## src/rtl/vga_timing_gen.sv

```systemverilog
// vga_timing_gen: VGA sync/blank timing generator driven by a divided pixel
// strobe. x/y count pixels and lines; hsync/vsync/blank_n are decoded from the
// next x/y so they line up with the counters, then optionally delayed by a
// small pixel-advanced pipeline for downstream pixel-data latency.
module vga_timing_gen #(
    parameter int   H_ACTIVE = 640,
    parameter int   H_FP     = 16,
    parameter int   H_SYNC   = 96,
    parameter int   H_BP     = 48,
    parameter int   V_ACTIVE = 480,
    parameter int   V_FP     = 10,
    parameter int   V_SYNC   = 2,
    parameter int   V_BP     = 33,
    parameter logic HS_POL   = 1'b0,
    parameter logic VS_POL   = 1'b0,
    parameter int   CLK_DIV  = 2,
    parameter int   PIPE_DLY = 0,
    localparam int  H_TOTAL  = H_ACTIVE + H_FP + H_SYNC + H_BP,
    localparam int  V_TOTAL  = V_ACTIVE + V_FP + V_SYNC + V_BP
) (
    input  logic                       clk,
    input  logic                       reset_n,
    input  logic                       enable,
    output logic                       vga_clk,
    output logic                       pix_en,
    output logic                       hsync,
    output logic                       vsync,
    output logic                       blank_n,
    output logic                       sync_n,
    output logic [$clog2(H_TOTAL)-1:0] x,
    output logic [$clog2(V_TOTAL)-1:0] y,
    output logic                       active,
    output logic                       line_start,
    output logic                       frame_start,
    output logic [7:0]                 frame_cnt
);

    localparam int XW = $clog2(H_TOTAL);
    localparam int YW = $clog2(V_TOTAL);
    localparam int DW = $clog2(CLK_DIV);

    localparam logic [XW-1:0] X_LAST   = XW'(H_TOTAL - 1);
    localparam logic [YW-1:0] Y_LAST   = YW'(V_TOTAL - 1);
    localparam logic [DW-1:0] DIV_LAST = DW'(CLK_DIV - 1);
    localparam logic [DW-1:0] DIV_HALF = DW'(CLK_DIV / 2);

    // Horizontal sync window decode for a given column.
    function automatic logic h_sync_on(input logic [XW-1:0] xv);
        int xi;
        xi = int'(xv);
        return (xi >= H_ACTIVE + H_FP) && (xi < H_ACTIVE + H_FP + H_SYNC);
    endfunction

    // Vertical sync window decode for a given line.
    function automatic logic v_sync_on(input logic [YW-1:0] yv);
        int yi;
        yi = int'(yv);
        return (yi >= V_ACTIVE + V_FP) && (yi < V_ACTIVE + V_FP + V_SYNC);
    endfunction

    // Visible-area decode for a given column/line.
    function automatic logic area_on(input logic [XW-1:0] xv, input logic [YW-1:0] yv);
        return (int'(xv) < H_ACTIVE) && (int'(yv) < V_ACTIVE);
    endfunction

    logic [DW-1:0]     divcnt_r;
    logic [DW-1:0]     divcnt_nxt_s;
    logic [XW-1:0]     x_r;
    logic [XW-1:0]     x_nxt_s;
    logic [YW-1:0]     y_r;
    logic [YW-1:0]     y_nxt_s;
    logic              line_wrap_s;
    logic              frame_wrap_s;
    logic              pix_en_r;
    logic              vga_clk_r;
    logic              line_start_r;
    logic              frame_start_r;
    logic              active_r;
    logic [7:0]        frame_cnt_r;
    logic [PIPE_DLY:0] hs_pipe_r;
    logic [PIPE_DLY:0] vs_pipe_r;
    logic [PIPE_DLY:0] bl_pipe_r;

    // Next divider count and next raster position, plus the wrap events.
    always_comb begin
        divcnt_nxt_s = '0;
        x_nxt_s      = x_r;
        y_nxt_s      = y_r;
        line_wrap_s  = 1'b0;
        frame_wrap_s = 1'b0;
        if (!enable) begin
            x_nxt_s = '0;
            y_nxt_s = '0;
        end else begin
            if (divcnt_r == DIV_LAST) begin
                divcnt_nxt_s = '0;
            end else begin
                divcnt_nxt_s = divcnt_r + DW'(1);
            end
            if (pix_en_r) begin
                if (x_r == X_LAST) begin
                    x_nxt_s     = '0;
                    line_wrap_s = 1'b1;
                    if (y_r == Y_LAST) begin
                        y_nxt_s      = '0;
                        frame_wrap_s = 1'b1;
                    end else begin
                        y_nxt_s = y_r + YW'(1);
                    end
                end else begin
                    x_nxt_s = x_r + XW'(1);
                end
            end else begin
                x_nxt_s = x_r;
                y_nxt_s = y_r;
            end
        end
    end

    // Divider, pixel strobe, raster counters, start pulses and frame counter.
    always_ff @(posedge clk) begin
        if (!reset_n) begin
            divcnt_r      <= '0;
            x_r           <= '0;
            y_r           <= '0;
            pix_en_r      <= 1'b0;
            vga_clk_r     <= 1'b0;
            line_start_r  <= 1'b0;
            frame_start_r <= 1'b0;
            active_r      <= area_on('0, '0);
            frame_cnt_r   <= 8'd0;
        end else if (!enable) begin
            divcnt_r      <= '0;
            x_r           <= '0;
            y_r           <= '0;
            pix_en_r      <= 1'b0;
            vga_clk_r     <= 1'b0;
            line_start_r  <= 1'b0;
            frame_start_r <= 1'b0;
            active_r      <= area_on('0, '0);
        end else begin
            divcnt_r      <= divcnt_nxt_s;
            x_r           <= x_nxt_s;
            y_r           <= y_nxt_s;
            pix_en_r      <= (divcnt_r == DIV_LAST);
            vga_clk_r     <= (divcnt_nxt_s >= DIV_HALF);
            line_start_r  <= line_wrap_s;
            frame_start_r <= frame_wrap_s;
            active_r      <= area_on(x_nxt_s, y_nxt_s);
            if (frame_wrap_s) begin
                frame_cnt_r <= frame_cnt_r + 8'd1;
            end else begin
                frame_cnt_r <= frame_cnt_r;
            end
        end
    end

    // Sync/blank decode aligned with x/y, then shifted once per pixel strobe.
    always_ff @(posedge clk) begin
        if (!reset_n || !enable) begin
            hs_pipe_r <= {(PIPE_DLY + 1){~HS_POL}};
            vs_pipe_r <= {(PIPE_DLY + 1){~VS_POL}};
            bl_pipe_r <= '0;
        end else begin
            hs_pipe_r[0] <= h_sync_on(x_nxt_s) ? HS_POL : ~HS_POL;
            vs_pipe_r[0] <= v_sync_on(y_nxt_s) ? VS_POL : ~VS_POL;
            bl_pipe_r[0] <= area_on(x_nxt_s, y_nxt_s);
            if (pix_en_r) begin
                for (int k = 1; k <= PIPE_DLY; k++) begin
                    hs_pipe_r[k] <= hs_pipe_r[k-1];
                    vs_pipe_r[k] <= vs_pipe_r[k-1];
                    bl_pipe_r[k] <= bl_pipe_r[k-1];
                end
            end
        end
    end

    assign vga_clk     = vga_clk_r;
    assign pix_en      = pix_en_r;
    assign hsync       = hs_pipe_r[PIPE_DLY];
    assign vsync       = vs_pipe_r[PIPE_DLY];
    assign blank_n     = bl_pipe_r[PIPE_DLY];
    assign sync_n      = 1'b0;
    assign x           = x_r;
    assign y           = y_r;
    assign active      = active_r;
    assign line_start  = line_start_r;
    assign frame_start = frame_start_r;
    assign frame_cnt   = frame_cnt_r;

endmodule
```

## config.mk

```make
export PLATFORM = asap7
export DESIGN_NAME = vga_timing_gen
export DESIGN_NICKNAME = d
export VERILOG_FILES = /design/src/rtl/vga_timing_gen.sv
export SDC_FILE = /design/constraint.sdc
export NUM_CORES = 1
export LEC_CHECK = 0
export BUFFER_PORTS_ARGS = -buffer_cell BUFx4_ASAP7_75t_R
export CAP_MARGIN = 25
export CORE_AREA = 1 1 8.5 8.7
export CORNER = BC
export DETAILED_ROUTE_END_ITERATION = 12
export DIE_AREA = 0 0 9.5 9.7
export PLACE_DENSITY = 0.81
export SYNTH_ARGS = -nofsm -noshare
export SYNTH_HDL_FRONTEND = slang
export SYNTH_SLANG_ARGS = --single-unit
```

## constraint.sdc

```tcl
# times in ps, capacitances in fF
create_clock -name clk -period 240 [get_ports clk]
set_clock_uncertainty 10 [all_clocks]
set_input_delay 48 -clock clk [delete_from_list [all_inputs] [get_ports clk]]
set_output_delay 48 -clock clk [all_outputs]
set_load 1 [all_outputs]
```

# Word level (Yosys, flattened, before mapping)
# Cells that the tools add are included.
# word_totals
regBits	37
in_bits	3
output_inout_bits	37
elab_cells	50
# op_classes
addsub	4
magnitude_cmp	7
n_eq_ne	2
n_mux	16
reduce_logical	9
# ops
cell	n
$mux 10	7
$add 10x1->10 const B	2
$eq 10x10->1 const B	2
$lt 10x10->1 const B	2
$lt 10x9->1 const B	2
$ge 10x10->1 const B	1
$ge 10x9->1 const B	1
$mux 1	9
$add 8x1->8 const B	1
$reduce_and 2->1	2
$logic_and 1x1->1	3
$reduce_and 3->1	1
$logic_not 1->1	2
$add 1x1->1 const B	1
$ge 1x1->1 const B	1
$logic_or 1x1->1	1

# Depth between registers and ports, before layout
# Gate-level depths: netlist (run 1).
# logic_depth
word_depth	8
ltp_mapped	9
ltp_nobuf	6

# Worst setup path before layout (run 1)
# No wires, ideal clock.
# synth_timing
path_type	reg2reg
from	reg pix_en_r (netlist: pix_en)
to	reg frame_cnt_r[4] (netlist: frame_cnt[4])
setup_time_ps	14.9
arrival_ps	237.7
required_ps	215.1
setup_slack_ps	-22.6
stages_incl_launch_ff	9
path_buffers	2
synth_period_minus_slack_ps	262.6
cell_sequence	DFFHQNx1 > OR5x1 > BUFx6f > OR5x1 > OR5x1 > BUFx6f > OR4x1 > XNOR2x1 > AND2x4
# synth_between
elab_chain_cells	3
# synth_rtl
element	line	rtl
start, declared	74	logic pix_en_r;
start signal, assigned	145	pix_en_r <= (divcnt_r == DIV_LAST);
$mux 1	100	if (pix_en_r) begin
$mux 1	91	if (!enable) begin
$reduce_and 2->1 (no source line)	--	
end signal, assigned	151	frame_cnt_r <= frame_cnt_r + 8'd1;
end signal, assigned	153	frame_cnt_r <= frame_cnt_r;
end, declared	79	logic [7:0] frame_cnt_r;
# Every way passes these cells.
# A chain may end at the register's enable or synchronous reset.

# Worst setup path in the final report (run 1)
# layout_timing
from	reg x_r[1] (netlist: x[1])
to	reg frame_cnt_r[4] (netlist: frame_cnt[4])
# layout_between
elab_chain_cells	5
# layout_rtl
element	line	rtl
start, declared	68	logic [XW-1:0] x_r;
start signal, assigned	143	x_r <= x_nxt_s;
$eq 10x10->1	101	if (x_r == X_LAST) begin
$mux 1	101	
$mux 1	100	
$mux 1	91	
$reduce_and 2->1 (no source line)	--	
# Every way passes these cells.

==> results of run 1 <==
synth_stat cells (all sizes together):
cell type   n  share of area
OR2         7          0.023
NAND3       1         0.0060
AND4        8          0.031
OA21        1         0.0038
OR5         4          0.017
OR4        10          0.038
OA211       1         0.0044
AO31        2          0.017
AND5        3          0.013
NOR2        8          0.028
AO21        4          0.013
OR3        12          0.039
AOI21       1         0.0044
XOR2        1         0.0060
BUF        12          0.046
INV        39          0.064
OA31        1         0.0082
NOR3        1         0.0060
XNOR2      11          0.068
AOI211      1         0.0065
DFFHQN     36           0.39
AND2       12          0.041
AND3       15          0.049
OAI21      10          0.044
NAND2       9          0.029
TIELO       1         0.0016
per-layer routing:
| metal | vias to the layer above | routed length (um) | track usage |
|---|---|---|---|
| M1 | 808 | - | - |
| M2 | 1032 | 187 | 0.1450 |
| M3 | 108 | 238 | 0.1302 |
| M4 | 25 | 42 | 0.02432 |
| M5 | 0 | 23 | 0.02965 |
| M6 | 0 | 0 | 0 |
| M7 | - | 0 | 0 |
worst max-delay path by stage:
stage                        end  slack, ps  depth (start not counted)
CTS                 frame_cnt[4]       -0.6                          6
detailed placement  frame_cnt[4]         -2                          6
global placement    frame_cnt[4]          1                          6
floorplan                  vsync        -19                          9
global route        frame_cnt[4]         -5                          6
finish              frame_cnt[4]          2                          6
through the flow:
stage	utilization	hold WS, ps	worst slack [ps]	cells	power [mW]
floorplan	-	25.20	-18.77	211	0.2450
global placement	0.5921	26.65	1.145	318	0.2483
detailed placement	0.5921	26.44	-1.687	318	0.2484
CTS	0.6027	20.58	-0.5788	325	0.3634
global route	0.6090	19.83	-4.639	329	0.3700
finish	0.6090	21.81	2.275	329	0.3624
cell type report:
cell class              instances  area [um^2]
multi-input cells             123        13.30
flip-flops and latches         36        10.50
clock buffers                   7       0.5978
fillers                       285        22.03
tie cells                       1      0.04374
inverters                      39        1.706
well taps                      56        1.633
repair buffers                 67        6.532
critical path: stages, from the launching register on:
cell      delay [ps]
DFFHQNx1          41
OR5x1             37
OR5x1             43
OR5x1             41
OR4x1             33
XNOR2x1           11
AND2x4            15
logic make-up (layout without fill, tap and decap cells):
logic type	after synthesis	after routing	share of synthesized area
buffers and inverters	51	113	0.1095
other	1	1	0.001635
xor gates and xnor gates	12	12	0.07357
AOI/OAI and AO/OA	21	21	0.1014
DFF	36	36	0.3924
and+or+nand+nor	90	90	0.3215
report_power, final:
group / switching, mW / internal (mW) / total (mW) / leakage [nW]
clock network: 0.0752 / 0.0482 / 0.123 / 0.391
logic: 0.00830 / 0.00528 / 0.0136 / 18.7
registers: 0.000415 / 0.225 / 0.225 / 5.81
timing repair:
item                                    CTS  global route
setup buffers                             0             4
pin swaps                                 0             3
endpoints found under the setup margin    1             8
==> results.ini, run 1 <==
[timing]
finalSetupViolCount = 0
hold_viol_final = 0
timing.final.crit_period_ps = 237.7
tightest_slew_ps = 46.97
report.final.slew_viol_count = 0
maxSlewHeadroom = 0.8532
finalSetupTns_ps = 0
max_freq_mhz = 4207
fin_crit_sh = 0.9905
rsz0062_at_grt = true

[synthesis]
yosysSeqAreaShare = 0.3924
syn_avg_cell_area_um2 = 0.1268
syn-num-nets = 214
syn-cell-area_um2 = 26.75
syn_inst = 211
ys_seq_elements = 36
synth_cell_type_count = 32
ys_warn_count = 1

[place]
postPlaceCellArea_um2 = 33.36
hpwl_um = 385.9
port_buffers = 38
globalplace.congestion = 0.5398

[route]
routedWlPerCell_um = 1.492
vias_per_cell = 5.997
antenna_left = 0
drt-pass1-iter-count = 2
wirelength_um = 491
vias = 1973
drc = 0
drtIter0Drc = 34

[final_layout]
area.growth.synth_to_final_pct = 28.23
nNetsFinal = 276
mostFrequentLayoutCells = INVx1 (39), BUFx4 (38), DFFHQNx1 (36), BUFx3 (27), AND3x1 (15)
finalInstanceArea_um2 = 34.31
n_antenna_cell = 0
mostFrequentLayoutCell = INVx1
final_layout_size_suffix_gt1_frac = 0.3993

[setup_path]
crit_start = x[1]
rr_endpoint = frame_cnt[4]
reg2reg_setup_slack_ps = 2
rr_worst_depth = 6
end_kind = flop
worstPathArrival_ps = 259
start_kind = flop
required_ps = 261
cp_max_fo = 5
r2r-start = x[1]
worstSetupPathType = reg -> reg

[worst_hold_path]
whs_endpoint = divcnt_r
min_from = enable
hold_path_class = in -> reg
whs_path_depth = 2

[clocking]
htree_levels = 2
cts_tree = done
hold_buffers = 0
ctsResizeCount = 0
cts.sinks = 36
clock_latency_ps = 38
max-clock-path-buffers = 2
path_clk_slew_ps = 24
cts_buffers = 5
root_buffer = BUFx2

[power]
peakVddDrop_mv = 2.931
leakagePower_nw = 24.95
p_per_area_mw_per_mm2 = 10560

[grt]
grt_pass1_vias = 1833
grt_start_max_net_pins = 17
grt_usage = 0.06737
overflow = 0
grt_first_pass_wirelength_um = 810

[die]
ios = 40
core_area_um2 = 56.34
dieWidth_um = 9.500
die_area_um2 = 92.15
die_h_um = 9.700
rows = 28
start_util = 0.4749

[job]
max-cap-violations = 0

[run_status]
status = finished clean

Note: power is estimated with default switching activity, not from simulation.
==> inputs of run 2 (changes only) <==
RECOVER_POWER = 50   (was unset)
==> results.ini, run 2 (synthesized netlist as in run 1, its figures left out) <==
[final_layout]
area.growth.synth_to_final_pct = 28.18
final_layout_size_suffix_gt1_frac = 0.3993
mostFrequentLayoutCells = INVx1 (39), BUFx4 (38), DFFHQNx1 (36), BUFx3 (26), AND3x1 (15)
stdcell_count = 329
fill_cells = 286
regArea_um2 = 10.50
mostFrequentLayoutCell = INVx1
nNetsFinal = 276
n_antenna_cell = 0
multi_input_comb_area_um2 = 13.30

[setup_path]
end_kind = flop
cp_max_fo = 5
worstSetupPathType = reg -> reg
rr_worst_depth = 6
worstPathArrival_ps = 259
start_kind = flop
rr_endpoint = frame_cnt[4]
r2r-start = x[1]
required_ps = 261
reg2reg_setup_slack_ps = 2
crit_start = x[1]

[route]
drt-pass1-iter-count = 2
wirelength_um = 491
vias = 1973
drtIter0Drc = 34
vias_per_cell = 5.997
wl_m3_um = 238
routedWlPerCell_um = 1.492
wl_m4_um = 42
drt-m2-wl_um = 187
drc = 0
antenna_left = 0

[power]
power.internal_uw = 278.5
peakVddDrop_mv = 2.931
leakagePower_nw = 24.89
p_per_area_mw_per_mm2 = 10570
p_sw_frac = 0.2315
power_frac_seq = 0.622
power.total_uw = 362.4
power_frac_comb = 0.038
power_switching_uw = 83.89
clockPowerShare = 0.340

[timing]
hold_viol_final = 0
rsz0062_at_grt = true
maxSlewHeadroom = 0.8532
finalSetupViolCount = 0
max_freq_mhz = 4207
tightest_slew_ps = 46.97
report.final.slew_viol_count = 0
fin_crit_sh = 0.9905
timing.final.crit_period_ps = 237.7

[grt]
grt_usage = 0.06737
grt_first_pass_wirelength_um = 810
grt_start_max_net_pins = 17
grt_pass1_vias = 1833
overflow = 0

[clocking]
path_clk_slew_ps = 24
cts_tree = done
max-clock-path-buffers = 2
htree_levels = 2
cts_buffers = 5
cts.sinks = 36
root_buffer = BUFx2
ctsResizeCount = 0
clock_latency_ps = 38

[place]
globalplace.congestion = 0.5398
dp_cells = 318
port_buffers = 38
hpwl_um = 385.9

[worst_hold_path]
min_from = enable
whs_endpoint = divcnt_r
whs_path_depth = 2
hold_path_class = in -> reg

[job]
max-cap-violations = 0

[die]
die_area_um2 = 92.15
ios = 40
start_util = 0.4749
die_h_um = 9.700
dieWidth_um = 9.500
rows = 28
core_area_um2 = 56.34

[run_status]
status = finished clean

run 2: cell count changes in the layout (fill, tap and decap cells not counted):
cell | before | now
BUFx3 | 27 | 26
BUFx2 | 5 | 6
run 2: worst max-delay path: stages, from the launching register on:
cell	delay [ps]
DFFHQNx1	41
OR5x1	37
OR5x1	43
OR5x1	41
OR4x1	33
XNOR2x1	11
AND2x4	15
run 2: metrics by stage:
| stage | cell area, um^2 | hold WS [ps] | TNS (ps) | setup WS [ps] | util |
|---|---|---|---|---|---|
| 2_1_floorplan | 26.77 | 25.20 | -109.2 | -18.77 | - |
| 3_3_place_gp | 33.36 | 26.65 | 0 | 1.145 | 0.5921 |
| 3_5_place_dp | 33.36 | 26.44 | -4.403 | -1.687 | 0.5921 |
| 4_1_cts | 33.96 | 20.58 | -0.5788 | -0.5788 | 0.6027 |
| 5_1_grt | 34.29 | 19.83 | -12.27 | -4.639 | 0.6087 |
| 6_report | 34.29 | 21.81 | 0 | 2.275 | 0.6087 |
run 2: worst max path at each step:
stage                   end  slack [ps]  depth (start not counted)
2_1_floorplan         vsync         -19                          9
3_3_place_gp   frame_cnt[4]           1                          6
3_5_place_dp   frame_cnt[4]          -2                          6
4_1_cts        frame_cnt[4]        -0.6                          6
5_1_grt        frame_cnt[4]          -5                          6
6_report       frame_cnt[4]           2                          6
run 2: metal layers:
| layer | track usage | part of all wire | up-vias |
|---|---|---|---|
| M1 | - | - | 808 |
| M2 | 0.1450 | 0.38 | 1032 |
| M3 | 0.1302 | 0.48 | 108 |
| M4 | 0.02432 | 0.086 | 25 |
| M5 | 0.02965 | 0.047 | 0 |
| M6 | 0 | 0 | 0 |
| M7 | 0 | 0 | - |
run 2: power by group through the flow:
stage / sequential, mW / combinational (mW) / clock, mW
after floorplan: 0.235 / 0.0101 / 0
after global placement: 0.235 / 0.0135 / 0
after detailed placement: 0.235 / 0.0136 / 0
after CTS: 0.225 / 0.0136 / 0.124
after global routing: 0.226 / 0.0141 / 0.130
final: 0.225 / 0.0136 / 0.123
run 2: timing repair:
item	4_1_cts	5_1_grt
setup buffers	0	4
setup endpoints to repair	1	8
hold buffers	0	0
pin swaps	0	3
run 2: layout make-up:
cell class              instances  area share
clock buffers                   7     0.01743
inverters                      39     0.04974
multi-input cells             123      0.3878
flip-flops and latches         36      0.3061
well taps                      56     0.04762
tie cells                       1    0.001276
repair buffers                 67      0.1901
